File: src/rtl/enemy_march_ctrl_if.sv
// Step-request bundle between the march controller and the formation mover.
// master = controller side, slave = mover side.
interface enemy_march_ctrl_if;
  logic [10:0] posxE1;
  logic [5:0]  alive;
  logic        pause;
  logic        mueva;
  logic        dir;
  logic        bajar;
  logic        wave_clear;

  modport master (
    input  posxE1, alive, pause,
    output mueva, dir, bajar, wave_clear
  );

  modport slave (
    output posxE1, alive, pause,
    input  mueva, dir, bajar, wave_clear
  );
endinterface

File: src/rtl/enemy_march_ctrl.sv
// Enemy formation march pacing: period shrinks as enemies die,
// issues step / step-down requests and flags a cleared wave.
module enemy_march_ctrl #(
  parameter int BASE_PERIOD = 12_500_000,
  parameter int PERIOD_STEP = 200_000,
  parameter int MIN_PERIOD  = 500_000,
  parameter int MAX_ENEMIES = 55,
  parameter int LEFT_LIMIT  = 8,
  parameter int RIGHT_LIMIT = 632,
  parameter int FORMATION_W = 176
) (
  input  logic                  clk,
  input  logic                  reset,
  enemy_march_ctrl_if.master    bus
);

  localparam int PMAX = (BASE_PERIOD > MIN_PERIOD) ? BASE_PERIOD
                                                   : MIN_PERIOD;
  localparam int PW   = $clog2(PMAX + 1);
  localparam int CW   = (PW > 24) ? PW : 24;

  localparam logic [39:0] BASE40 = 40'(BASE_PERIOD);
  localparam logic [39:0] STEP40 = 40'(PERIOD_STEP);
  localparam logic [39:0] MIN40  = 40'(MIN_PERIOD);
  localparam logic [39:0] MAXE40 = 40'(MAX_ENEMIES);

  localparam logic [11:0] RLIM12 = 12'(RIGHT_LIMIT);
  localparam logic [11:0] FW12   = 12'(FORMATION_W);
  localparam logic [10:0] LLIM11 = 11'(LEFT_LIMIT);

  typedef enum logic [1:0] {
    MARCH_R,
    MARCH_L,
    CLEAR
  } state_t;

  state_t        state;
  logic [CW-1:0] cnt;
  logic [CW-1:0] p;

  logic [39:0]   eff;
  logic [39:0]   red;
  logic [39:0]   p_calc;
  logic [CW-1:0] p_new;
  logic          at_end;
  logic          at_right;
  logic          at_left;
  logic          dead;

  // period from the current (clamped) alive count, floored at MIN_PERIOD
  always_comb begin
    eff = (40'(bus.alive) > MAXE40) ? MAXE40 : 40'(bus.alive);
    red = (MAXE40 - eff) * STEP40;
    if (red + MIN40 >= BASE40)
      p_calc = MIN40;
    else
      p_calc = BASE40 - red;
    p_new = CW'(p_calc);
  end

  // tick and screen-edge decode; edge sum widened to 12 bits
  always_comb begin
    at_end   = (cnt == p - CW'(1));
    at_right = ({1'b0, bus.posxE1} + FW12) >= RLIM12;
    at_left  = bus.posxE1 <= LLIM11;
    dead     = (bus.alive == 6'd0);
  end

  // march FSM with period counter and registered step outputs
  always_ff @(posedge clk) begin
    if (reset) begin
      state          <= MARCH_R;
      cnt            <= '0;
      p              <= p_new;
      bus.mueva      <= 1'b0;
      bus.bajar      <= 1'b0;
      bus.wave_clear <= 1'b0;
      bus.dir        <= 1'b0;
    end else begin
      bus.mueva      <= 1'b0;
      bus.bajar      <= 1'b0;
      bus.wave_clear <= 1'b0;
      unique case (state)
        MARCH_R, MARCH_L: begin
          if (dead) begin
            state          <= CLEAR;
            cnt            <= '0;
            bus.wave_clear <= 1'b1;
          end else if (!bus.pause) begin
            if (at_end) begin
              cnt <= '0;
              p   <= p_new;
              if (state == MARCH_R && at_right) begin
                state     <= MARCH_L;
                bus.dir   <= 1'b1;
                bus.bajar <= 1'b1;
              end else if (state == MARCH_L && at_left) begin
                state     <= MARCH_R;
                bus.dir   <= 1'b0;
                bus.bajar <= 1'b1;
              end else begin
                bus.mueva <= 1'b1;
              end
            end else begin
              cnt <= cnt + CW'(1);
            end
          end
        end
        CLEAR: begin
          if (!dead) begin
            state   <= MARCH_R;
            cnt     <= '0;
            p       <= p_new;
            bus.dir <= 1'b0;
          end
        end
        default: begin
          state <= MARCH_R;
          cnt   <= '0;
        end
      endcase
    end
  end

endmodule

File: src/flat_wrapper.sv
// flat-port wrapper written by rule: the top's interface ports become plain ports
module enemy_march_ctrl_flat 
#(
  parameter int BASE_PERIOD = 12_500_000,
  parameter int PERIOD_STEP = 200_000,
  parameter int MIN_PERIOD  = 500_000,
  parameter int MAX_ENEMIES = 55,
  parameter int LEFT_LIMIT  = 8,
  parameter int RIGHT_LIMIT = 632,
  parameter int FORMATION_W = 176
)
  (clk, reset, bus_posxE1, bus_alive, bus_pause, bus_mueva, bus_dir, bus_bajar, bus_wave_clear);
  enemy_march_ctrl_if bus_i ();
  input  logic clk;
  input  logic reset;
  input wire logic [$bits(bus_i.posxE1)-1:0] bus_posxE1;
  input wire logic [$bits(bus_i.alive)-1:0] bus_alive;
  input wire logic [$bits(bus_i.pause)-1:0] bus_pause;
  output wire logic [$bits(bus_i.mueva)-1:0] bus_mueva;
  output wire logic [$bits(bus_i.dir)-1:0] bus_dir;
  output wire logic [$bits(bus_i.bajar)-1:0] bus_bajar;
  output wire logic [$bits(bus_i.wave_clear)-1:0] bus_wave_clear;
  assign bus_i.posxE1 = bus_posxE1;
  assign bus_i.alive = bus_alive;
  assign bus_i.pause = bus_pause;
  assign bus_mueva = bus_i.mueva;
  assign bus_dir = bus_i.dir;
  assign bus_bajar = bus_i.bajar;
  assign bus_wave_clear = bus_i.wave_clear;
  enemy_march_ctrl #(.BASE_PERIOD(BASE_PERIOD), .PERIOD_STEP(PERIOD_STEP), .MIN_PERIOD(MIN_PERIOD), .MAX_ENEMIES(MAX_ENEMIES), .LEFT_LIMIT(LEFT_LIMIT), .RIGHT_LIMIT(RIGHT_LIMIT), .FORMATION_W(FORMATION_W)) u_core (.clk(clk), .reset(reset), .bus(bus_i));
endmodule
File: config.mk
export PLATFORM = asap7
export DESIGN_NAME = enemy_march_ctrl_flat
export DESIGN_NICKNAME = d
export VERILOG_FILES = /design/src/rtl/enemy_march_ctrl_if.sv /design/src/rtl/enemy_march_ctrl.sv /design/src/flat_wrapper.sv
export SDC_FILE = /design/constraint.sdc
export NUM_CORES = 1
export LEC_CHECK = 0
export CAP_MARGIN = 20
export CORE_ASPECT_RATIO = 0.9
export CORE_UTILIZATION = 55
export CORNER = TC
export CTS_BUF_LIST = BUFx4_ASAP7_75t_R BUFx8_ASAP7_75t_R
export CTS_CLUSTER_SIZE = 14
export DETAILED_ROUTE_END_ITERATION = 7
export DONT_BUFFER_PORTS = 1
export PLACE_DENSITY = 0.81
export SLEW_MARGIN = 15
export SYNTH_ARGS = -nofsm -noshare
export SYNTH_HDL_FRONTEND = slang
export SYNTH_SLANG_ARGS = --single-unit
export TNS_END_PERCENT = 30
File: constraint.sdc
# times in ps, capacitances in fF
create_clock -name clk -period 1585 [get_ports clk]
set_input_delay 79.25 -clock clk [delete_from_list [all_inputs] [get_ports clk]]
set_output_delay 79.25 -clock clk [all_outputs]
set_load 2 [all_outputs]
File: asap7_excerpts/config.mk
# Excerpt of asap7/config.mk
# A value set with ?= is a default, which the design's own settings replace.
export DONT_USE_CELLS          = *x1p*_ASAP7* *xp*_ASAP7*
export DONT_USE_CELLS          += SDF* ICG*
export IO_PLACER_H             ?= M4
export IO_PLACER_V             ?= M5
export PLACE_DENSITY ?= 0.60
export MIN_ROUTING_LAYER       ?= M2
export MIN_CLK_ROUTING_LAYER   ?= M4
export MAX_ROUTING_LAYER       ?= M7
File: asap7_excerpts/tech.lef
# Excerpt of asap7/lef/asap7_tech_1x_201209.lef
LAYER M2
  TYPE ROUTING ;
  DIRECTION HORIZONTAL ;
  WIDTH 0.018 ;
  PITCH 0.045 0.036 ;
END M2
LAYER M3
  TYPE ROUTING ;
  DIRECTION VERTICAL ;
  PITCH 0.036 ;
  WIDTH 0.018 ;
END M3
LAYER M4
  TYPE ROUTING ;
  DIRECTION HORIZONTAL ;
  PITCH 0.048 ;
  WIDTH 0.024 ;
END M4
LAYER M5
  TYPE ROUTING ;
  DIRECTION VERTICAL ;
  PITCH 0.048 ;
  WIDTH 0.024 ;
END M5
LAYER M6
  TYPE ROUTING ;
  DIRECTION HORIZONTAL ;
  PITCH 0.064 ;
  WIDTH 0.032 ;
END M6
LAYER M7
  TYPE ROUTING ;
  DIRECTION VERTICAL ;
  PITCH 0.064 ;
  WIDTH 0.032 ;
  TYPE ROUTING ;
  DIRECTION VERTICAL ;
END M7
# Excerpt of asap7/lef/asap7sc7p5t_28_R_1x_220121a.lef
SITE asap7sc7p5t
  CLASS CORE ;
  SIZE 0.054 BY 0.270 ;
END asap7sc7p5t
File: asap7_excerpts/setRC.tcl
# Excerpt of asap7/setRC.tcl
# kohm/um and fF/um, for estimates until the routed wires are extracted.
set_layer_rc -layer M2 -resistance 4.62311E-02 -capacitance 1.84542E-01
set_layer_rc -layer M3 -resistance 3.63251E-02 -capacitance 1.53955E-01
set_layer_rc -layer M4 -resistance 2.03083E-02 -capacitance 1.89434E-01
set_layer_rc -layer M5 -resistance 1.93005E-02 -capacitance 1.71593E-01
set_layer_rc -layer M6 -resistance 1.18619E-02 -capacitance 1.76146E-01
set_layer_rc -layer M7 -resistance 1.25311E-02 -capacitance 1.47030E-01
set_wire_rc -signal -resistance 3.23151E-02 -capacitance 1.73323E-01
set_wire_rc -clock -resistance 5.13971E-02 -capacitance 1.44549E-01
File: asap7_excerpts/cells.lib
/* Parts of the Liberty data used for synthesis and timing (excerpt, values as in the source). It
   holds, for a selection of cell families, the type with the most total area after synthesis (run
   1). It also covers part of the worst setup path after layout (run 1). Delay tables are given for
   some arcs of that path, cut to the rows and columns near its slews and loads. Of an arc's
   conditions, only those that set its delay on the path are kept. Units and nominal conditions, the
   same in each file, are given once. Other cells, attributes and tables are omitted. */
/* asap7/lib/NLDM/asap7sc7p5t_AO_RVT_TT_nldm_211120.lib.gz */
library (asap7sc7p5t_AO_RVT_TT_nldm_211120) {
  delay_model : table_lookup;
  capacitive_load_unit (1,ff);
  leakage_power_unit : "1pW";
  time_unit : "1ps";
  voltage_unit : "1V";
  input_threshold_pct_fall : 50;
  input_threshold_pct_rise : 50;
  nom_temperature : 25;
  nom_voltage : 0.7;
  output_threshold_pct_fall : 50;
  output_threshold_pct_rise : 50;
  slew_lower_threshold_pct_fall : 10;
  slew_lower_threshold_pct_rise : 10;
  slew_upper_threshold_pct_fall : 90;
  slew_upper_threshold_pct_rise : 90;
  operating_conditions (PVT_0P7V_25C) {
    process : 1;
    temperature : 25;
    voltage : 0.7;
  }
  lu_table_template (delay_template_7x7_x1) {
    variable_1 : input_net_transition;
    variable_2 : total_output_net_capacitance;
  }
  cell (AO21x1_ASAP7_75t_R) {
    area : 0.08748;
    leakage_power () {
      value : 121.333;
    }
    pin (Y) {
      direction : output;
      function : "(A1 * A2) + (B)";
    }
    pin (A1) {
      direction : input;
      capacitance : 0.556025;
    }
    pin (A2) {
      direction : input;
      capacitance : 0.57002;
    }
    pin (B) {
      direction : input;
      capacitance : 0.570737;
    }
  }
  cell (AO221x1_ASAP7_75t_R) {
    area : 0.1458;
    pin (Y) {
      direction : output;
      function : "(A1 * A2) + (B1 * B2) + (C)";
      timing () {
        related_pin : "A1";
        timing_sense : positive_unate;
        timing_type : combinational;
        when : "(A2 * B1 * !B2 * !C)";
        cell_fall (delay_template_7x7_x1) {
          index_1 ("40, 80");
          index_2 ("2.88, 5.76");
          values ( \
            "45.3258, 55.6424", \
            "51.0079, 61.377" \
          );
        }
      }
    }
    pin (A1) {
      direction : input;
      capacitance : 0.47191;
    }
    pin (A2) {
      direction : input;
      capacitance : 0.437606;
    }
    pin (B1) {
      direction : input;
      capacitance : 0.517836;
    }
    pin (B2) {
      direction : input;
      capacitance : 0.484954;
    }
    pin (C) {
      direction : input;
      capacitance : 0.481658;
    }
  }
}
/* asap7/lib/NLDM/asap7sc7p5t_INVBUF_RVT_TT_nldm_220122.lib.gz */
library (asap7sc7p5t_INVBUF_RVT_TT_nldm_211120) {
  lu_table_template (delay_template_7x7_x1) {
    variable_1 : input_net_transition;
    variable_2 : total_output_net_capacitance;
  }
  cell (INVx1_ASAP7_75t_R) {
    area : 0.04374;
    pin (Y) {
      direction : output;
      function : "!A";
      timing () {
        related_pin : "A";
        timing_sense : negative_unate;
        timing_type : combinational;
        cell_rise (delay_template_7x7_x1) {
          index_1 ("10, 20");
          index_2 ("2.88, 5.76, 11.52");
          values ( \
            "17.3129, 28.738, 51.4415", \
            "21.1646, 32.4575, 55.0418" \
          );
        }
      }
    }
    pin (A) {
      direction : input;
      capacitance : 0.619928;
    }
  }
}
/* asap7/lib/NLDM/asap7sc7p5t_SEQ_RVT_TT_nldm_220123.lib */
library (asap7sc7p5t_SEQ_RVT_TT_nldm_220123) {
  cell (DFFHQNx1_ASAP7_75t_R) {
    area : 0.2916;
    leakage_power () {
      value : 229.737;
    }
    pin (QN) {
      direction : output;
      function : "IQN";
    }
    pin (CLK) {
      direction : input;
      capacitance : 0.474736;
    }
    pin (D) {
      direction : input;
      capacitance : 0.558822;
    }
    ff (IQN,IQNN) {
      clocked_on : "CLK";
      next_state : "!D";
    }
  }
}
/* asap7/lib/NLDM/asap7sc7p5t_SIMPLE_RVT_TT_nldm_211120.lib.gz */
library (asap7sc7p5t_SIMPLE_RVT_TT_nldm_211120) {
  lu_table_template (delay_template_7x7_x1) {
    variable_1 : input_net_transition;
    variable_2 : total_output_net_capacitance;
  }
  cell (AND2x2_ASAP7_75t_R) {
    area : 0.08748;
    pin (Y) {
      direction : output;
      function : "(A * B)";
      timing () {
        related_pin : "A";
        timing_sense : positive_unate;
        timing_type : combinational;
        cell_rise (delay_template_7x7_x1) {
          index_1 ("40, 80");
          index_2 ("1.44, 2.88, 5.76");
          values ( \
            "27.0086, 30.6699, 37.0588", \
            "32.5151, 36.3332, 42.7729" \
          );
        }
      }
    }
    pin (A) {
      direction : input;
      capacitance : 0.483326;
    }
    pin (B) {
      direction : input;
      capacitance : 0.526322;
    }
  }
  cell (NAND2x1_ASAP7_75t_R) {
    area : 0.08748;
    leakage_power () {
      value : 91.2355;
    }
    pin (Y) {
      direction : output;
      function : "(!A) + (!B)";
    }
    pin (A) {
      direction : input;
      capacitance : 0.990183;
    }
    pin (B) {
      direction : input;
      capacitance : 0.990331;
    }
  }
  cell (NOR2x1_ASAP7_75t_R) {
    area : 0.08748;
    leakage_power () {
      value : 82.0628;
    }
    pin (Y) {
      direction : output;
      function : "(!A * !B)";
    }
    pin (A) {
      direction : input;
      capacitance : 1.00136;
    }
    pin (B) {
      direction : input;
      capacitance : 1.01718;
    }
  }
  cell (NOR3x1_ASAP7_75t_R) {
    area : 0.16038;
    pin (Y) {
      direction : output;
      function : "(!A * !B * !C)";
      timing () {
        related_pin : "A";
        timing_sense : negative_unate;
        timing_type : combinational;
        cell_fall (delay_template_7x7_x1) {
          index_1 ("20, 40");
          index_2 ("1.44, 2.88, 5.76");
          values ( \
            "16.1143, 21.1043, 30.5789", \
            "21.0426, 27.5127, 37.5618" \
          );
        }
      }
    }
    pin (A) {
      direction : input;
      capacitance : 1.31584;
    }
    pin (B) {
      direction : input;
      capacitance : 1.27821;
    }
    pin (C) {
      direction : input;
      capacitance : 1.2352;
    }
  }
  cell (XNOR2x2_ASAP7_75t_R) {
    area : 0.16038;
    leakage_power () {
      value : 236.537;
    }
    pin (Y) {
      direction : output;
      function : "(A * B) + (!A * !B)";
      timing () {
        related_pin : "B";
        timing_sense : negative_unate;
        timing_type : combinational;
        when : "!A";
        cell_fall (delay_template_7x7_x1) {
          index_1 ("10, 20, 40");
          index_2 ("1.44, 2.88, 5.76");
          values ( \
            "35.6131, 39.2336, 45.1802", \
            "38.2382, 41.883, 47.8217", \
            "42.1618, 45.8018, 51.7357" \
          );
        }
      }
    }
    pin (A) {
      direction : input;
      capacitance : 0.972655;
    }
    pin (B) {
      direction : input;
      capacitance : 0.940348;
    }
  }
}
Cells and area after synthesis (run 1), for the excerpt's cell types.
Instances and area: DFFHQNx1 (count 48, area of all instances 13.997 um^2); XNOR2x2 (count 22, area of all instances 3.528 um^2); AO21x1 (count 40, area of all instances 3.499 um^2); NAND2x1 (count 33, area of all instances 2.887 um^2); NOR2x1 (count 32, area of all instances 2.799 um^2); AND2x2 (count 29, area of all instances 2.537 um^2); INVx1 (count 34, area of all instances 1.487 um^2); AO221x1 (count 5, area of all instances 0.729 um^2); NOR3x1 (count 2, area of all instances 0.321 um^2); other types (29) (count 223, area of all instances 24.713 um^2); all cells (count 468, area of all instances 56.498 um^2).

Cell delays on the worst setup path of the routed design (run 1). Extracted parasitics: loads include the wires, and delays are computed at the effective capacitance, not at the whole load.

Path type: input-to-reg. Arrival at the input port: 79.2 ps.

Arc by arc: INVx1 (arc A -> Y, edge in and out fall -> rise, input wire delay 3.5 ps, input slew 10.9 ps, fanout 8, output load 6.67 fF, arc delay 32.1 ps, output arrival 114.8 ps); AND2x2 (arc A -> Y, edge in and out rise -> rise, input wire delay 1.1 ps, input slew 63.9 ps, fanout 1, output load 1.10 fF, arc delay 29.4 ps, output arrival 145.4 ps); XNOR2x2 (arc B -> Y, edge in and out rise -> fall, input wire delay 0.1 ps, input slew 11.5 ps, fanout 1, output load 1.62 fF, arc delay 36.4 ps, output arrival 181.9 ps); FAx1 (arc CI -> SN, edge in and out fall -> fall, input wire delay 0.1 ps, input slew 13.9 ps, fanout 5, output load 4.46 fF, arc delay 109.0 ps, output arrival 290.9 ps); XNOR2x2 (arc B -> Y, edge in and out fall -> rise, input wire delay 0.3 ps, input slew 132.3 ps, fanout 3, output load 3.08 fF, arc delay 54.2 ps, output arrival 345.4 ps); NOR3x1 (arc A -> Y, edge in and out rise -> fall, input wire delay 0.2 ps, input slew 22.4 ps, fanout 7, output load 5.40 fF, arc delay 29.7 ps, output arrival 375.3 ps); AO221x1 (arc A1 -> Y, edge in and out fall -> fall, input wire delay 1.1 ps, input slew 49.5 ps, fanout 5, output load 3.61 fF, arc delay 49.2 ps, output arrival 425.5 ps); OR5x1 (arc C -> Y, edge in and out fall -> fall, input wire delay 0.3 ps, input slew 32.5 ps, fanout 5, output load 3.58 fF, arc delay 63.1 ps, output arrival 489.0 ps); OR4x1 (arc C -> Y, edge in and out fall -> fall, input wire delay 0.2 ps, input slew 37.6 ps, fanout 3, output load 2.36 fF, arc delay 50.7 ps, output arrival 539.8 ps); OR2x2 (arc B -> Y, edge in and out fall -> fall, input wire delay 0.1 ps, input slew 26.3 ps, fanout 4, output load 3.52 fF, arc delay 33.7 ps, output arrival 573.6 ps); OR3x1 (arc C -> Y, edge in and out fall -> fall, input wire delay 0.3 ps, input slew 19.0 ps, fanout 4, output load 3.40 fF, arc delay 42.2 ps, output arrival 616.1 ps); XOR2x2 (arc B -> Y, edge in and out fall -> rise, input wire delay 0.4 ps, input slew 31.0 ps, fanout 1, output load 0.58 fF, arc delay 38.7 ps, output arrival 655.1 ps); AND2x2 (arc B -> Y, edge in and out rise -> rise, input wire delay 0.0 ps, input slew 9.6 ps, fanout 1, output load 0.59 fF, arc delay 18.8 ps, output arrival 674.0 ps).

Arrival time: 674.0 ps. Required time: 1630.3 ps. Setup slack: 956.3 ps.

==> flow_results.org, run 1 <==
** Layout
- Share of layout cells above drive strength 1 :: 29.7%
- Layout overhead on the synthesized area :: 1.39%
- The library cells used most frequently in the layout, excluding fill and tap cells, are 48 x DFFHQNx1_ASAP7_75t_R, 40 x AO21x1_ASAP7_75t_R, 34 x INVx1_ASAP7_75t_R.
- The library cell used most frequently in the layout, excluding fill and tap cells, is DFFHQNx1_ASAP7_75t_R.
- The repair_antennas step left the layout with diodes totalling 0.
- Cells fill 57.0% of the core in the end.
- Number of nets in the final layout :: 475
- The filler cells instantiated in the layout total 527.

** Worst setup path
- The worst setup path is launched from an input port.
- The worst register-to-register path ends at u_core.p[18].
- Data required, critical path :: 1630 ps
- Critical Path Fanout Max :: 22
- STA classifies the critical path endpoint as a register.
- Worst endpoint data arrival time :: 674 ps
- The worst register-to-register path begins at u_core.cnt[15].
- R2r worst-path depth :: 9
- The worst setup path is of the in -> reg kind.
- For flop-to-flop paths, the worst setup slack is 1077 ps.

** Clocking
- Post-CTS repair changed the size of 0 cells.
- TritonCTS buffer count :: 5
- In this run the post-CTS setup repair buffer count came out at 0.
- TritonCTS built the clock tree.
- After clock tree synthesis, the clock-pin slew on the worst setup and hold paths is 26 ps.
- The H-tree was split into 2 levels.
- Clk sink count :: 48
- In this run the deepest clock path goes through 2 buffers.
- Worst skew pair latency :: 57 ps
- Number of hold buffers added after CTS :: 0
- The tree is rooted in a BUFx4_ASAP7_75t_R.

** Route
- DR WL M3 :: 501 microns
- The detailed router put a total of 392 microns of wire on M2.
- TritonRoute pass-1 iters :: 4
- In this run, the number of DRC markers left after iteration 0 of detailed routing was 91.
- Dividing the detail-routed via count by the number of cells gives 7.58.
- Once detail routing completed, the nets flagged for antenna violations numbered 0.
- The routed design has 989 microns of wire.
- After detailed routing, the average wire length per cell comes to 1.90 microns.
- M4 Routed Length :: 72 microns
- Count of unresolved DRC violations after routing :: 0
- Count of vias placed by the detailed router :: 3951

** Global routing
- GRT Resource Usage Total :: 8.12%
- The via count of the first global-routing pass came to 3545.
- First-pass GRT wire length :: 1.63 mm
- Pin count of the biggest net entering global routing :: 31
- Summed over all layers, the global routing overflow is 0.

** Floorplan
- In this run the vertical extent of the chip is 11.6 microns.
- Boundary Pins :: 24
- Row generation in the floorplan step produced 35 rows.
- After floorplanning, the core was sized to cover 101 sq um.
- Once the floorplan was initialized, standard cells occupied 56.2% of the core.
- Area of the die :: 147 sq um
- Horiz. Die Dim :: 12.7 microns

** Place
- The count of buffers added on input and output ports is 0.
- The congestion estimate from routability-driven global placement came to 0.544.
- Dpl ws :: 895 ps
- Detailed Place HPWL :: 775 microns

** Logic synthesis
- The synthesized design devotes to its leading area cell type 24.8% of total area.
- Synthesis produced a netlist whose cell count is 468.
- Top post-synthesis cells by area :: DFFHQNx1_ASAP7_75t_R 25%, XNOR2x2_ASAP7_75t_R 6.2%, AO21x1_ASAP7_75t_R 6.2%, XOR2x2_ASAP7_75t_R 6.0%, NAND2x1_ASAP7_75t_R 5.1%
- Count of unique library cells instantiated by Yosys :: 38
- Yosys reg bits :: 48
- Yosys top cell by area :: DFFHQNx1_ASAP7_75t_R
- The cell area that synthesis handed to floorplanning was 56.5 sq um.
- Of the synthesized area, sequential elements account for 24.8%.
- Synth Warn # :: 1
- Top FF cell, synth :: DFFHQNx1_ASAP7_75t_R
- Proportion of register bits with asynchronous set or reset after synthesis :: 0%
- Synthesis produced a netlist with a net count of 492.
- A synthesized cell averages 0.121 sq um.

** Flow run
- Max-capacitance violation count :: 0

** STA
- RSZ-0062 raised after global routing :: false
- Measured against its own limit, the worst slew margin works out to 20.9%.
- Accumulated negative setup slack :: 0 ps
- Post-route fraction of the period consumed by the critical path :: 39.7%
- Final min period :: 629 ps
- In the post-route analysis, the smallest setup slack over all paths is 956 ps.
- The total count of hold-check failures in the final report was 0.
- The clock arrives with 3.13 ps of skew.
- For the pin with the worst max-slew slack, the measured transition is 253 ps.
- Number of setup violations in the final report :: 0
- Max-slew violations :: 0
- Smallest hold slack :: 11.0 ps
- Highest Clock Rate :: 1590 MHz

** Min path
- Hold depth :: 1
- Destination of the worst hold path :: u_core.cnt[2]
- The path class of the tightest hold or removal check is in -> reg.
- HP Start :: reset

** Outcome
- The run finished with clean final reports.

** Pwr
- Reported leakage power :: 45.2 nW
- VDD sags by at most 0.000827 V.
- Areal power density over the cells :: 1820 mW/mm^2
==> worst max-delay path, cell delays in order <==
cell and delay, ps:
INVx1_ASAP7_75t_R 32, AND2x2_ASAP7_75t_R 29, XNOR2x2_ASAP7_75t_R 36, FAx1_ASAP7_75t_R 109
XNOR2x2_ASAP7_75t_R 54, NOR3x1_ASAP7_75t_R 30, AO221x1_ASAP7_75t_R 49, OR5x1_ASAP7_75t_R 63
OR4x1_ASAP7_75t_R 51, OR2x2_ASAP7_75t_R 34, OR3x1_ASAP7_75t_R 42, XOR2x2_ASAP7_75t_R 39
AND2x2_ASAP7_75t_R 19
==> sequential cells by signal (all words and copies together), names as in the netlist <==
register	flops
u_core.state	2
u_core.cnt	24
u_core.bus.mueva	1
u_core.bus.wave_clear	1
u_core.bus.dir	1
u_core.bus.bajar	1
u_core.p	18
==> per-layer routing <==
| layer | GRT usage [%] | vias up | part of all wire (%) |
|---|---|---|---|
| M4 | 1.15 | 24 | 7.3 |
| M1 | - | 1579 | - |
| M2 | 19.4 | 2131 | 40 |
| M6 | 0 | 0 | 0 |
| M3 | 16.8 | 217 | 51 |
| M5 | 1.82 | 0 | 2.2 |
| M7 | 0 | - | 0 |
==> how the worst max path moves through the flow <==
stage,slack (ps),end,start
after floorplan,876,u_core.cnt[22],bus_alive[3]
after global placement,915,u_core.cnt[22],bus_alive[5]
after detailed placement,895,u_core.cnt[22],bus_alive[5]
after CTS,961,u_core.cnt[22],bus_alive[5]
after global routing,944,u_core.cnt[22],bus_alive[5]
final,956,u_core.cnt[22],bus_alive[4]
==> per-stage QoR <==
stage | area, sq um | total power, mW | instances
floorplan | 56.5 | 0.0868 | 468
global placement | 56.6 | 0.0873 | 514
detailed placement | 56.6 | 0.0878 | 514
CTS | 57.3 | 0.104 | 521
global route | 57.3 | 0.107 | 521
finish | 57.3 | 0.104 | 521
==> layout make-up <==
cell class / instances / area [sq um] / share of cell area (%)
Inverter: 36 / 1.60 / 2.80
Clock buffer: 6 / 0.612 / 1.07
Clock inverter: 1 / 0.0583 / 0.102
Multi-Input combinational cell: 360 / 39.0 / 68.0
Sequential cell: 48 / 14.0 / 24.4
Tap cell: 70 / 2.04 / 3.56
==> cell families after synthesis <==
kind of cell,share of synthesized area (%)
compound gates,21.1
xor+xnor,12.2
fa+ha+maj,2.14
buf+inv,6.25
flops,24.8
simple gates,33.6
==> where the power goes <==
part | internal [mW] | switching (mW) | total [mW] | leakage [nW]
registers | 0.0420 | 0.00311 | 0.0451 | 10.7
logic | 0.0226 | 0.0186 | 0.0412 | 33.7
clock network | 0.00703 | 0.0107 | 0.0177 | 0.767
total | 0.0717 | 0.0324 | 0.104 | 45.2
==> synth_stat cells (2+ instances only) <==
library cell          number
DFFHQNx1_ASAP7_75t_R      48
AO21x1_ASAP7_75t_R        40
INVx1_ASAP7_75t_R         34
NAND2x1_ASAP7_75t_R       33
NOR2x1_ASAP7_75t_R        32
AND3x1_ASAP7_75t_R        31
AND2x2_ASAP7_75t_R        29
OR3x1_ASAP7_75t_R         26
XNOR2x2_ASAP7_75t_R       22
XOR2x2_ASAP7_75t_R        21
BUFx2_ASAP7_75t_R         18
OR2x2_ASAP7_75t_R         17
OA21x2_ASAP7_75t_R        16
OAI21x1_ASAP7_75t_R       14
OR4x1_ASAP7_75t_R         11
OA211x2_ASAP7_75t_R        9
AOI21x1_ASAP7_75t_R        7
OR5x1_ASAP7_75t_R          7
AND4x1_ASAP7_75t_R         6
AO221x1_ASAP7_75t_R        5
NAND3x1_ASAP7_75t_R        5
BUFx3_ASAP7_75t_R          4
FAx1_ASAP7_75t_R           4
AND5x1_ASAP7_75t_R         3
AO32x1_ASAP7_75t_R         3
AOI211x1_ASAP7_75t_R       3
MAJx2_ASAP7_75t_R          3
AO222x2_ASAP7_75t_R        2
AO22x1_ASAP7_75t_R         2
AO31x2_ASAP7_75t_R         2
INVx2_ASAP7_75t_R          2
NOR3x1_ASAP7_75t_R         2
OA31x2_ASAP7_75t_R         2
Power figures use the tool's default switching activity.
==> run 2: changes to the inputs <==
==> constraint.sdc (replaced) <==
# times in ps, capacitances in fF
create_clock -name clk -period 660 [get_ports clk]
set_input_delay 33 -clock clk [delete_from_list [all_inputs] [get_ports clk]]
set_output_delay 33 -clock clk [all_outputs]
set_load 2 [all_outputs]
==> run 2 against run 1 <==
Wire length grew 3.4%. Cell area grew 1.3%. Critical path depth is the same. Via count grew 1.8%. Setup slack lost 850 ps. Power grew 150%. Core utilization grew 0.74 points. Global-route usage grew 0.36 points. Flip-flop and latch count is the same. Critical path type unchanged.
==> flow_results.org, run 2 (same netlist as run 1, synthesis figures left out) <==
** Outcome
- Result of the run: finished clean (unchanged).

** Route
- The first-pass detailed-route iteration total came to 4 (unchanged).
- Routed length per instance :: 1.93 microns (was 1.90 microns)
- The final routed wirelength across all metal layers was 1.02 mm (was 989 microns).
- Count of vias placed by the detailed router :: 4022 (was 3951)
- The vias per cell came to 7.60 (was 7.58).
- The remaining design rule violation count came to 0 (unchanged).
- The number of design-rule violations left by the first detailed-router iteration was 107 (was 91).
- Final antenna-violating net count :: 0 (unchanged)

** Floorplan
- Die H :: 11.6 microns (unchanged)
- Core outline area :: 101 sq um (unchanged)
- The cell row count came to 35 (unchanged).
- Initial Util :: 56.2% (unchanged)
- Boundary Pins :: 24 (unchanged)
- The full die area came to 147 sq um (unchanged).
- Horiz. Die Dim :: 12.7 microns (unchanged)

** Place
- Detailed Place HPWL :: 800 microns (was 775 microns)
- The number of input and output port buffers inserted was 0 (unchanged).
- The global placer's final weighted congestion was 0.557 (was 0.544).

** Worst setup path
- R2r worst-path depth :: 9 (unchanged)
- Critical Path Start Type :: input port (unchanged)
- Data required, critical path :: 707 ps (was 1630 ps)
- Series of cell instances along the critical path: INVx1 > AO21x1 > NAND2x1 > FAx1 > XNOR2x2 > OA31x2 > AO221x1 > OR5x1 > OR4x1 > OR2x2 > OR3x1 > XOR2x2 > AND2x2 (was INVx1 > AND2x2 > XNOR2x2 > FAx1 > XNOR2x2 > NOR3x1 > AO221x1 > OR5x1 > OR4x1 > OR2x2 > OR3x1 > XOR2x2 > AND2x2).
- The class of the most critical setup path was in -> reg (unchanged).
- The cell at the slowest stage of the critical path is FAx1_ASAP7_75t_R (unchanged).
- Worst path bufs/invs :: 1 (unchanged)
- WP depth :: 13 (unchanged)
- The worst path arrival time is 600 ps (was 674 ps).
- The largest fanout of any net on the critical path was 17 (was 22).
- The endpoint type of the worst setup path is a register (unchanged).
- The delay of the slowest cell on the worst path came to 111 ps (was 109 ps).
- The critical path's top delay family was simple AND/OR/NAND/NOR gates (unchanged).

** Layout
- The number of flip-flops in the largest register is 24 (unchanged).
- The number of inserted filler cells in the final layout is 521 (was 527).
- Share of layout cells above drive strength 1 :: 30.9% (was 29.7%)
- Leading cell types in the layout, fill and taps excluded :: 48 x DFFHQNx1_ASAP7_75t_R, 40 x AO21x1_ASAP7_75t_R, 34 x INVx1_ASAP7_75t_R (unchanged)
- Most frequent standard cell in the layout excluding fill and tap cells :: DFFHQNx1_ASAP7_75t_R (unchanged)
- The number of antenna cells inserted was 0 (unchanged).
- The register with the most flip-flops is u_core.cnt (unchanged).
- Leading registers by flop count :: u_core.cnt (24), u_core.p (18), u_core.state (2) (unchanged)
- The final layout net count was 482 (was 475).
- The growth of design area from synthesis to finish is 2.71% (was 1.39%).

** Pwr
- The total internal power was 0.176 mW (was 0.0717 mW).
- Reported leakage power :: 46.1 nW (was 45.2 nW)
- Switching part of the total power :: 31.8% (was 31.1%)
- The sum of internal, switching and leakage power came to 0.258 mW (was 0.104 mW).
- The part of the power in registers was 42.1% (was 43.3%).
- The combinational fraction of design power is 38.8% (was 39.6%).
- Clock power share :: 19.1% (was 17.0%)
- Areal power density over the cells :: 4450 mW/mm^2 (was 1820 mW/mm^2)
- The reported net switching power came to 0.0820 mW (was 0.0324 mW).
- Maximum vdd ir drop :: 0.00241 V (was 0.000827 V)

** STA
- The clock period could shrink to 553 ps.
- The total count of hold-check failures in the final report came to 0 (unchanged).
- Post-route fraction of the period consumed by the critical path :: 83.8%
- Worst Clk Skew :: 3.62 ps (was 3.13 ps)
- Number of setup violations in the final report :: 0 (unchanged)
- Max-slew violations :: 0 (unchanged)
- Worst slew margin :: 58.2% (was 20.9%)
- Highest Clock Rate :: 1810 MHz
- The transition time at the pin with the least slew margin was 134 ps (was 253 ps).
- Accumulated negative setup slack :: 0 ps (unchanged)
- RSZ-0062 raised after global routing :: false (unchanged)

** Clocking
- The number of clock sinks is 48 (unchanged).
- The number of setup buffers added after CTS is 0 (unchanged).
- Clk buf depth :: 2 (unchanged)
- The root cell of the clock tree was BUFx4_ASAP7_75t_R (unchanged).
- The clock tree from TritonCTS is done (unchanged).
- The clock edge transition at the registers on the reported setup and hold paths was 28 ps (was 26 ps).
- The worst-skew pair later-pin latency was 58 ps (was 57 ps).
- The count of H-tree levels built during CTS is 2 (unchanged).
- The clock buffer count from CTS is 5 (unchanged).

** Flow run
- Max-capacitance violation count :: 0 (unchanged)

** Global routing
- First-pass GRT wire length :: 1.68 mm (was 1.63 mm)
- The global routing M2 resource utilization is 20.4% (was 19.4%).
- The overall overflow remaining after global route is 0 (unchanged).
- The global-route track usage on M3 is 17.5% (was 16.8%).
- Number of global-route vias before repair :: 3693 (was 3545)
- M4 Use GR :: 1.23% (was 1.15%)
- Layer with the highest usage after global routing :: M2 (unchanged)
- The global router's overall resource usage is 8.48% (was 8.12%).
- Pin count of the biggest net entering global routing :: 27 (was 31)

** Min path
- The class of the most critical hold timing path was in -> reg (unchanged).
- The number of cells on the worst hold path is 2 (was 1).
==> run 2: cell count changes in the layout (fill, tap and decap cells not counted) <==
cell | before | now
BUFx8_ASAP7_75t_R | 0 | 1
BUFx2_ASAP7_75t_R | 0 | 4
BUFx4_ASAP7_75t_R | 6 | 5
INVx6_ASAP7_75t_R | 0 | 1
BUFx3_ASAP7_75t_R | 0 | 3
==> run 2: layout make-up <==
cell class                 instances  area, sq um  share of cell area [%]
multi-input combinational        360         39.0                    67.2
clock buffer                       6        0.685                    1.18
timing repair buffer               7        0.554                   0.955
tap                               70         2.04                    3.52
inverter                          36         1.60                    2.76
clock inverter                     2        0.175                   0.302
sequential                        48         14.0                    24.1
==> run 2: path summary, 6_finish.rpt <==
| path | from | to | slack [ps] |
|---|---|---|---|
| worst max-delay path | bus_alive[5] | u_core.cnt[22] | 107 |
| worst min-delay path | reset | u_core.cnt[1] | 4 |
| worst max register to register | u_core.cnt[1] | u_core.cnt[22] | 204 |
| worst min register to register | u_core.cnt[20] | u_core.cnt[21] | 71 |
==> run 2: worst reg2reg max path: stages (launching register included) <==
cell and delay, ps:
DFFHQNx1_ASAP7_75t_R 67, OR3x1_ASAP7_75t_R 45, OR3x1_ASAP7_75t_R 40, AO221x1_ASAP7_75t_R 46, OR5x1_ASAP7_75t_R 65, OR4x1_ASAP7_75t_R 50
OR2x2_ASAP7_75t_R 33, OR3x1_ASAP7_75t_R 42, XOR2x2_ASAP7_75t_R 39, AND2x2_ASAP7_75t_R 19
==> run 2: power groups by stage <==
stage / Sequential (mW) / Combinational, mW / Clock (mW)
finish: 0.109 / 0.100 / 0.0494
floorplan: 0.111 / 0.0976 / 0
detailed placement: 0.112 / 0.0993 / 0
CTS: 0.109 / 0.100 / 0.0496
global route: 0.109 / 0.104 / 0.0524
global placement: 0.112 / 0.0981 / 0
==> run 2: layer usage <==
layer | wire length (microns) | vias up
M4 | 68 | 24
M2 | 406 | 2212
M6 | 0 | 0
M1 | - | 1594
M5 | 22 | 0
M3 | 525 | 192
M7 | 0 | -
==> run 2: repair_timing <==
action / in CTS / in global routing
hold endpoints to repair: 5 / 0
setup endpoints to repair: 0 / 0
resized for setup: 0 / 0
hold buffers: 4 / 0
==> run 2: through the flow <==
stage / utilization, % / instance area (sq um) / cells / hold slack [ps] / setup slack [ps]
after detailed placement: 56.6 / 56.9 / 517 / 28.8 / 39.5
final: 57.7 / 58.0 / 529 / 3.63 / 107
after global placement: 56.6 / 56.9 / 517 / 28.4 / 51.3
after CTS: 57.7 / 58.0 / 529 / 0.326 / 106
after global routing: 57.7 / 58.0 / 529 / 1.19 / 86.4
after floorplan: - / 56.5 / 468 / 27.7 / 0.401
==> run 3: changes to the inputs <==
--- a/config.mk
+++ b/config.mk
@@ -13,7 +13,7 @@
 export CTS_CLUSTER_SIZE = 14
 export DETAILED_ROUTE_END_ITERATION = 7
 export DONT_BUFFER_PORTS = 1
-export PLACE_DENSITY = 0.81
+export PLACE_DENSITY = 0.84
 export SLEW_MARGIN = 15
 export SYNTH_ARGS = -nofsm -noshare
 export SYNTH_HDL_FRONTEND = slang
==> constraint.sdc (replaced) <==
# times in ps, capacitances in fF
create_clock -name clk -period 460 [get_ports clk]
set_input_delay 23 -clock clk [delete_from_list [all_inputs] [get_ports clk]]
set_output_delay 23 -clock clk [all_outputs]
set_load 2 [all_outputs]
==> run 3 against run 2 <==
Count of clock-buffer cells in the layout increased by 2. Sequential share of layout area decreased by 1.5 points. Final cell count increased by 8.3%. Cell area increased by 6.8%. Via count increased by 3.0%. Hold slack got worse by 2.6 ps. Critical path depth decreased by 1. Non-clock buffer count increased by 44. First-iteration DRC count decreased by 16%. Critical path type unchanged.
==> flow_results.org, run 3 (same netlist as run 1, synthesis figures left out) <==
** Outcome
- Result of the run :: finished clean (unchanged)

** Route
- Top sig layer :: M5 (unchanged)
- The M2 layer wirelength in the final routing was 394 microns (was 406 microns).
- Routed length per instance :: 1.82 microns (was 1.93 microns)
- The final routed wirelength across all metal layers came to 1.05 mm (was 1.02 mm).
- The first-pass detailed-route iteration total was 4 (unchanged).
- DR WL M3 :: 544 microns (was 525 microns)
- Count of vias placed by the detailed router :: 4144 (was 4022)
- The vias per cell came to 7.23 (was 7.60).
- The routed wire length on M4 was 81 microns (was 68 microns).
- First-iteration detailed-routing DRC count :: 90 (was 107)
- Count of unresolved DRC violations after routing :: 0 (unchanged)
- The post-detailed-route count of antenna-violating nets was 0 (unchanged).

** Worst setup path
- The terminus of the critical flop-to-flop path was u_core.cnt[22] (unchanged).
- Startpoint of the worst register-to-register path :: u_core.cnt[1] (unchanged)
- Worst endpoint data arrival time :: 501 ps (was 600 ps)
- Critical Path End Type :: register (unchanged)
- The number of cells traversed by the worst register-to-register path is 9 (unchanged).
- The critical path startpoint category is an input port (unchanged).
- Slowest cell delay on critical path :: 81 ps (was 111 ps)
- Series of cell instances along the critical path: XNOR2x2 > OR2x2 > FAx1 > XNOR2x2 > OA31x2 > AO221x1 > OR5x1 > OR4x1 > OR2x2 > OR3x1 > XOR2x2 > AND2x2 (was INVx1 > AO21x1 > NAND2x1 > FAx1 > XNOR2x2 > OA31x2 > AO221x1 > OR5x1 > OR4x1 > OR2x2 > OR3x1 > XOR2x2 > AND2x2).
- The required time at the worst-slack endpoint is 506 ps (was 707 ps).
- Slowest-stage cell, CP :: FAx1_ASAP7_75t_R (unchanged)
- Class of the most critical setup path :: in -> reg (unchanged)
- Critical Path Fanout Max :: 18 (was 17)
- The reg-to-reg setup timing slack is 44 ps (was 204 ps).

** Global routing
- The global-route wire length before repair came to 1.76 mm (was 1.68 mm).
- The overall overflow remaining after global route was 0 (unchanged).
- The global router's overall resource usage was 8.78% (was 8.48%).
- The largest net degree at the start of global routing is 27 (unchanged).
- Number of global-route vias before repair :: 3879 (was 3693)

** Floorplan
- Number of core rows :: 35 (unchanged)
- The chip height is 11.6 microns (unchanged).
- The area of the placeable core is 101 sq um (unchanged).
- Initial Util :: 56.2% (unchanged)
- The number of top-level pins came to 24 (unchanged).
- The width of the die is 12.7 microns (unchanged).
- The full die area was 147 sq um (unchanged).

** Layout
- Flip-flop count of the largest register after layout :: 24 (unchanged)
- Leading cell types in the layout, fill and taps excluded :: 48 x DFFHQNx1_ASAP7_75t_R, 43 x BUFx3_ASAP7_75t_R, 40 x AO21x1_ASAP7_75t_R (was 48 x DFFHQNx1_ASAP7_75t_R, 40 x AO21x1_ASAP7_75t_R, 34 x INVx1_ASAP7_75t_R)
- Leading registers by flop count :: u_core.cnt (24), u_core.p (18), u_core.state (2) (unchanged)
- Share of layout cells above drive strength 1 :: 37.4% (was 30.9%)
- The most frequent standard cell in the layout excluding fill and tap cells is DFFHQNx1_ASAP7_75t_R (unchanged).
- The final layout net count came to 526 (was 482).
- The final core utilization came to 61.6% (was 57.7%).
- ANT cells :: 0 (unchanged)
- The final instance count without filler cells was 573 (was 529).
- The growth of design area from synthesis to finish came to 9.68% (was 2.71%).
- The register with the most flip-flops is u_core.cnt (unchanged).

** Min path
- The source of the worst hold timing path was reset (unchanged).
- The class of the most critical hold timing path was in -> reg (unchanged).
- Destination of the worst hold path :: u_core.cnt[3] (was u_core.cnt[1])
- The number of cells on the worst hold path came to 3 (was 2).

** Clocking
- The clock edge transition at the registers on the reported setup and hold paths came to 24 ps (was 28 ps).
- The number of buffers between clock root and the deepest sink is 2 (unchanged).
- The root cell of the clock tree is BUFx4_ASAP7_75t_R (unchanged).
- Number of gates resized after cts :: 0 (unchanged)
- The number of clock sinks is 48 (unchanged).
- CTS tree :: done (unchanged)
- Count of H-tree levels built during CTS :: 2 (unchanged)
- Worst skew pair latency :: 57 ps (was 58 ps)
- The clock buffer count from CTS is 5 (unchanged).

** STA
- Worst slew margin :: 70.9% (was 58.2%)
- Derived from the worst setup path, the maximum achievable clock frequency is 2200 MHz.
- Final min period :: 455 ps
- The worst path uses 98.9% of the clock period.
- The total count of hold-check failures in the final report came to 0 (unchanged).
- The number of max-slew violations in the final report came to 0 (unchanged).
- Smallest hold slack :: 1.02 ps (was 3.63 ps)
- Number of setup violations in the final report :: 0 (unchanged)
- Least-Margin Pin Slew :: 93.0 ps (was 134 ps)
- Worst Clk Skew :: 3.22 ps (was 3.62 ps)
- RSZ-0062 raised after global routing :: true (was false)

** Pwr
- The worst ir drop on vdd is 0.00385 V (was 0.00241 V).
- The power per cell area is 6280 mW/mm^2 (was 4450 mW/mm^2).
- The cell leakage power came to 52.3 nW (was 46.1 nW).

** Place
- Number of I/O port buffers :: 0 (unchanged)
- Final Wtd Congestion :: 0.535 (was 0.557)
- Detailed Place HPWL :: 831 microns (was 800 microns)
- The post-placement cell count is 557 (was 517).

** Flow run
- The count of max-cap constraint violations came to 0 (unchanged).
[run 3: cell types whose count changed in the layout (fill, tap and decap cells not counted), sizes merged]
cell | before | now
INV | 38 | 36
BUF | 13 | 59
[run 3: cell type report]
type / count / area (sq um)
inverter: 36 / 1.63
fill: 511 / 38.6
sequential: 48 / 14.0
tap: 70 / 2.04
multi-input combinational: 360 / 39.0
clock buffer: 8 / 0.889
timing repair buffer: 51 / 4.42
[run 3: metrics by stage]
stage / area, sq um / setup WS, ps / power, mW / TNS (ps)
after floorplan: 57.6 / -150 / 0.303 / -2056
after global placement: 60.5 / -54.3 / 0.318 / -496
after detailed placement: 60.5 / -61.8 / 0.321 / -607
after CTS: 61.9 / 4.99 / 0.389 / 0
after global routing: 62.0 / -5.03 / 0.401 / -9.61
final: 62.0 / 5.10 / 0.389 / 0
[run 3: worst max-delay path by stage]
stage            startpoint              to  slack [ps]  cells after the start
2_1_floorplan  bus_alive[0]  u_core.cnt[22]        -150                     15
3_3_place_gp   bus_alive[4]  u_core.cnt[22]         -54                     13
3_5_place_dp   bus_alive[4]  u_core.cnt[22]         -62                     13
4_1_cts        bus_alive[4]  u_core.cnt[22]           5                     13
5_1_grt        bus_alive[0]  u_core.cnt[22]          -5                     12
6_report       bus_alive[0]  u_core.cnt[22]           5                     12
[run 3: metal layers]
layer	vias up	track usage, %
M6	0	0
M2	2199	20.0
M7	-	0
M3	237	19.1
M5	0	1.96
M1	1682	-
M4	26	1.23
[run 3: power by group]
part / total [mW] / switching, mW / internal, mW / leakage, nW
Combinational: 0.162 / 0.0687 / 0.0935 / 40.6
Sequential: 0.156 / 0.0111 / 0.145 / 10.7
Clock: 0.0713 / 0.0367 / 0.0346 / 1.07
[run 3: what timing repair did]
action,4_1_cts,5_1_grt
hold buffers,7,0
setup buffers,0,1
endpoints found under the setup margin,0,3
endpoints found under the hold margin,11,0
[run 3: worst max-delay path, delay by kind of cell]
kind                     cells  cell delay, ps
AO/OA/AOI/OAI                2              60
XOR/XNOR                     3             122
adder cells (fa/ha/maj)      1              81
AND/OR/NAND/NOR              6             207
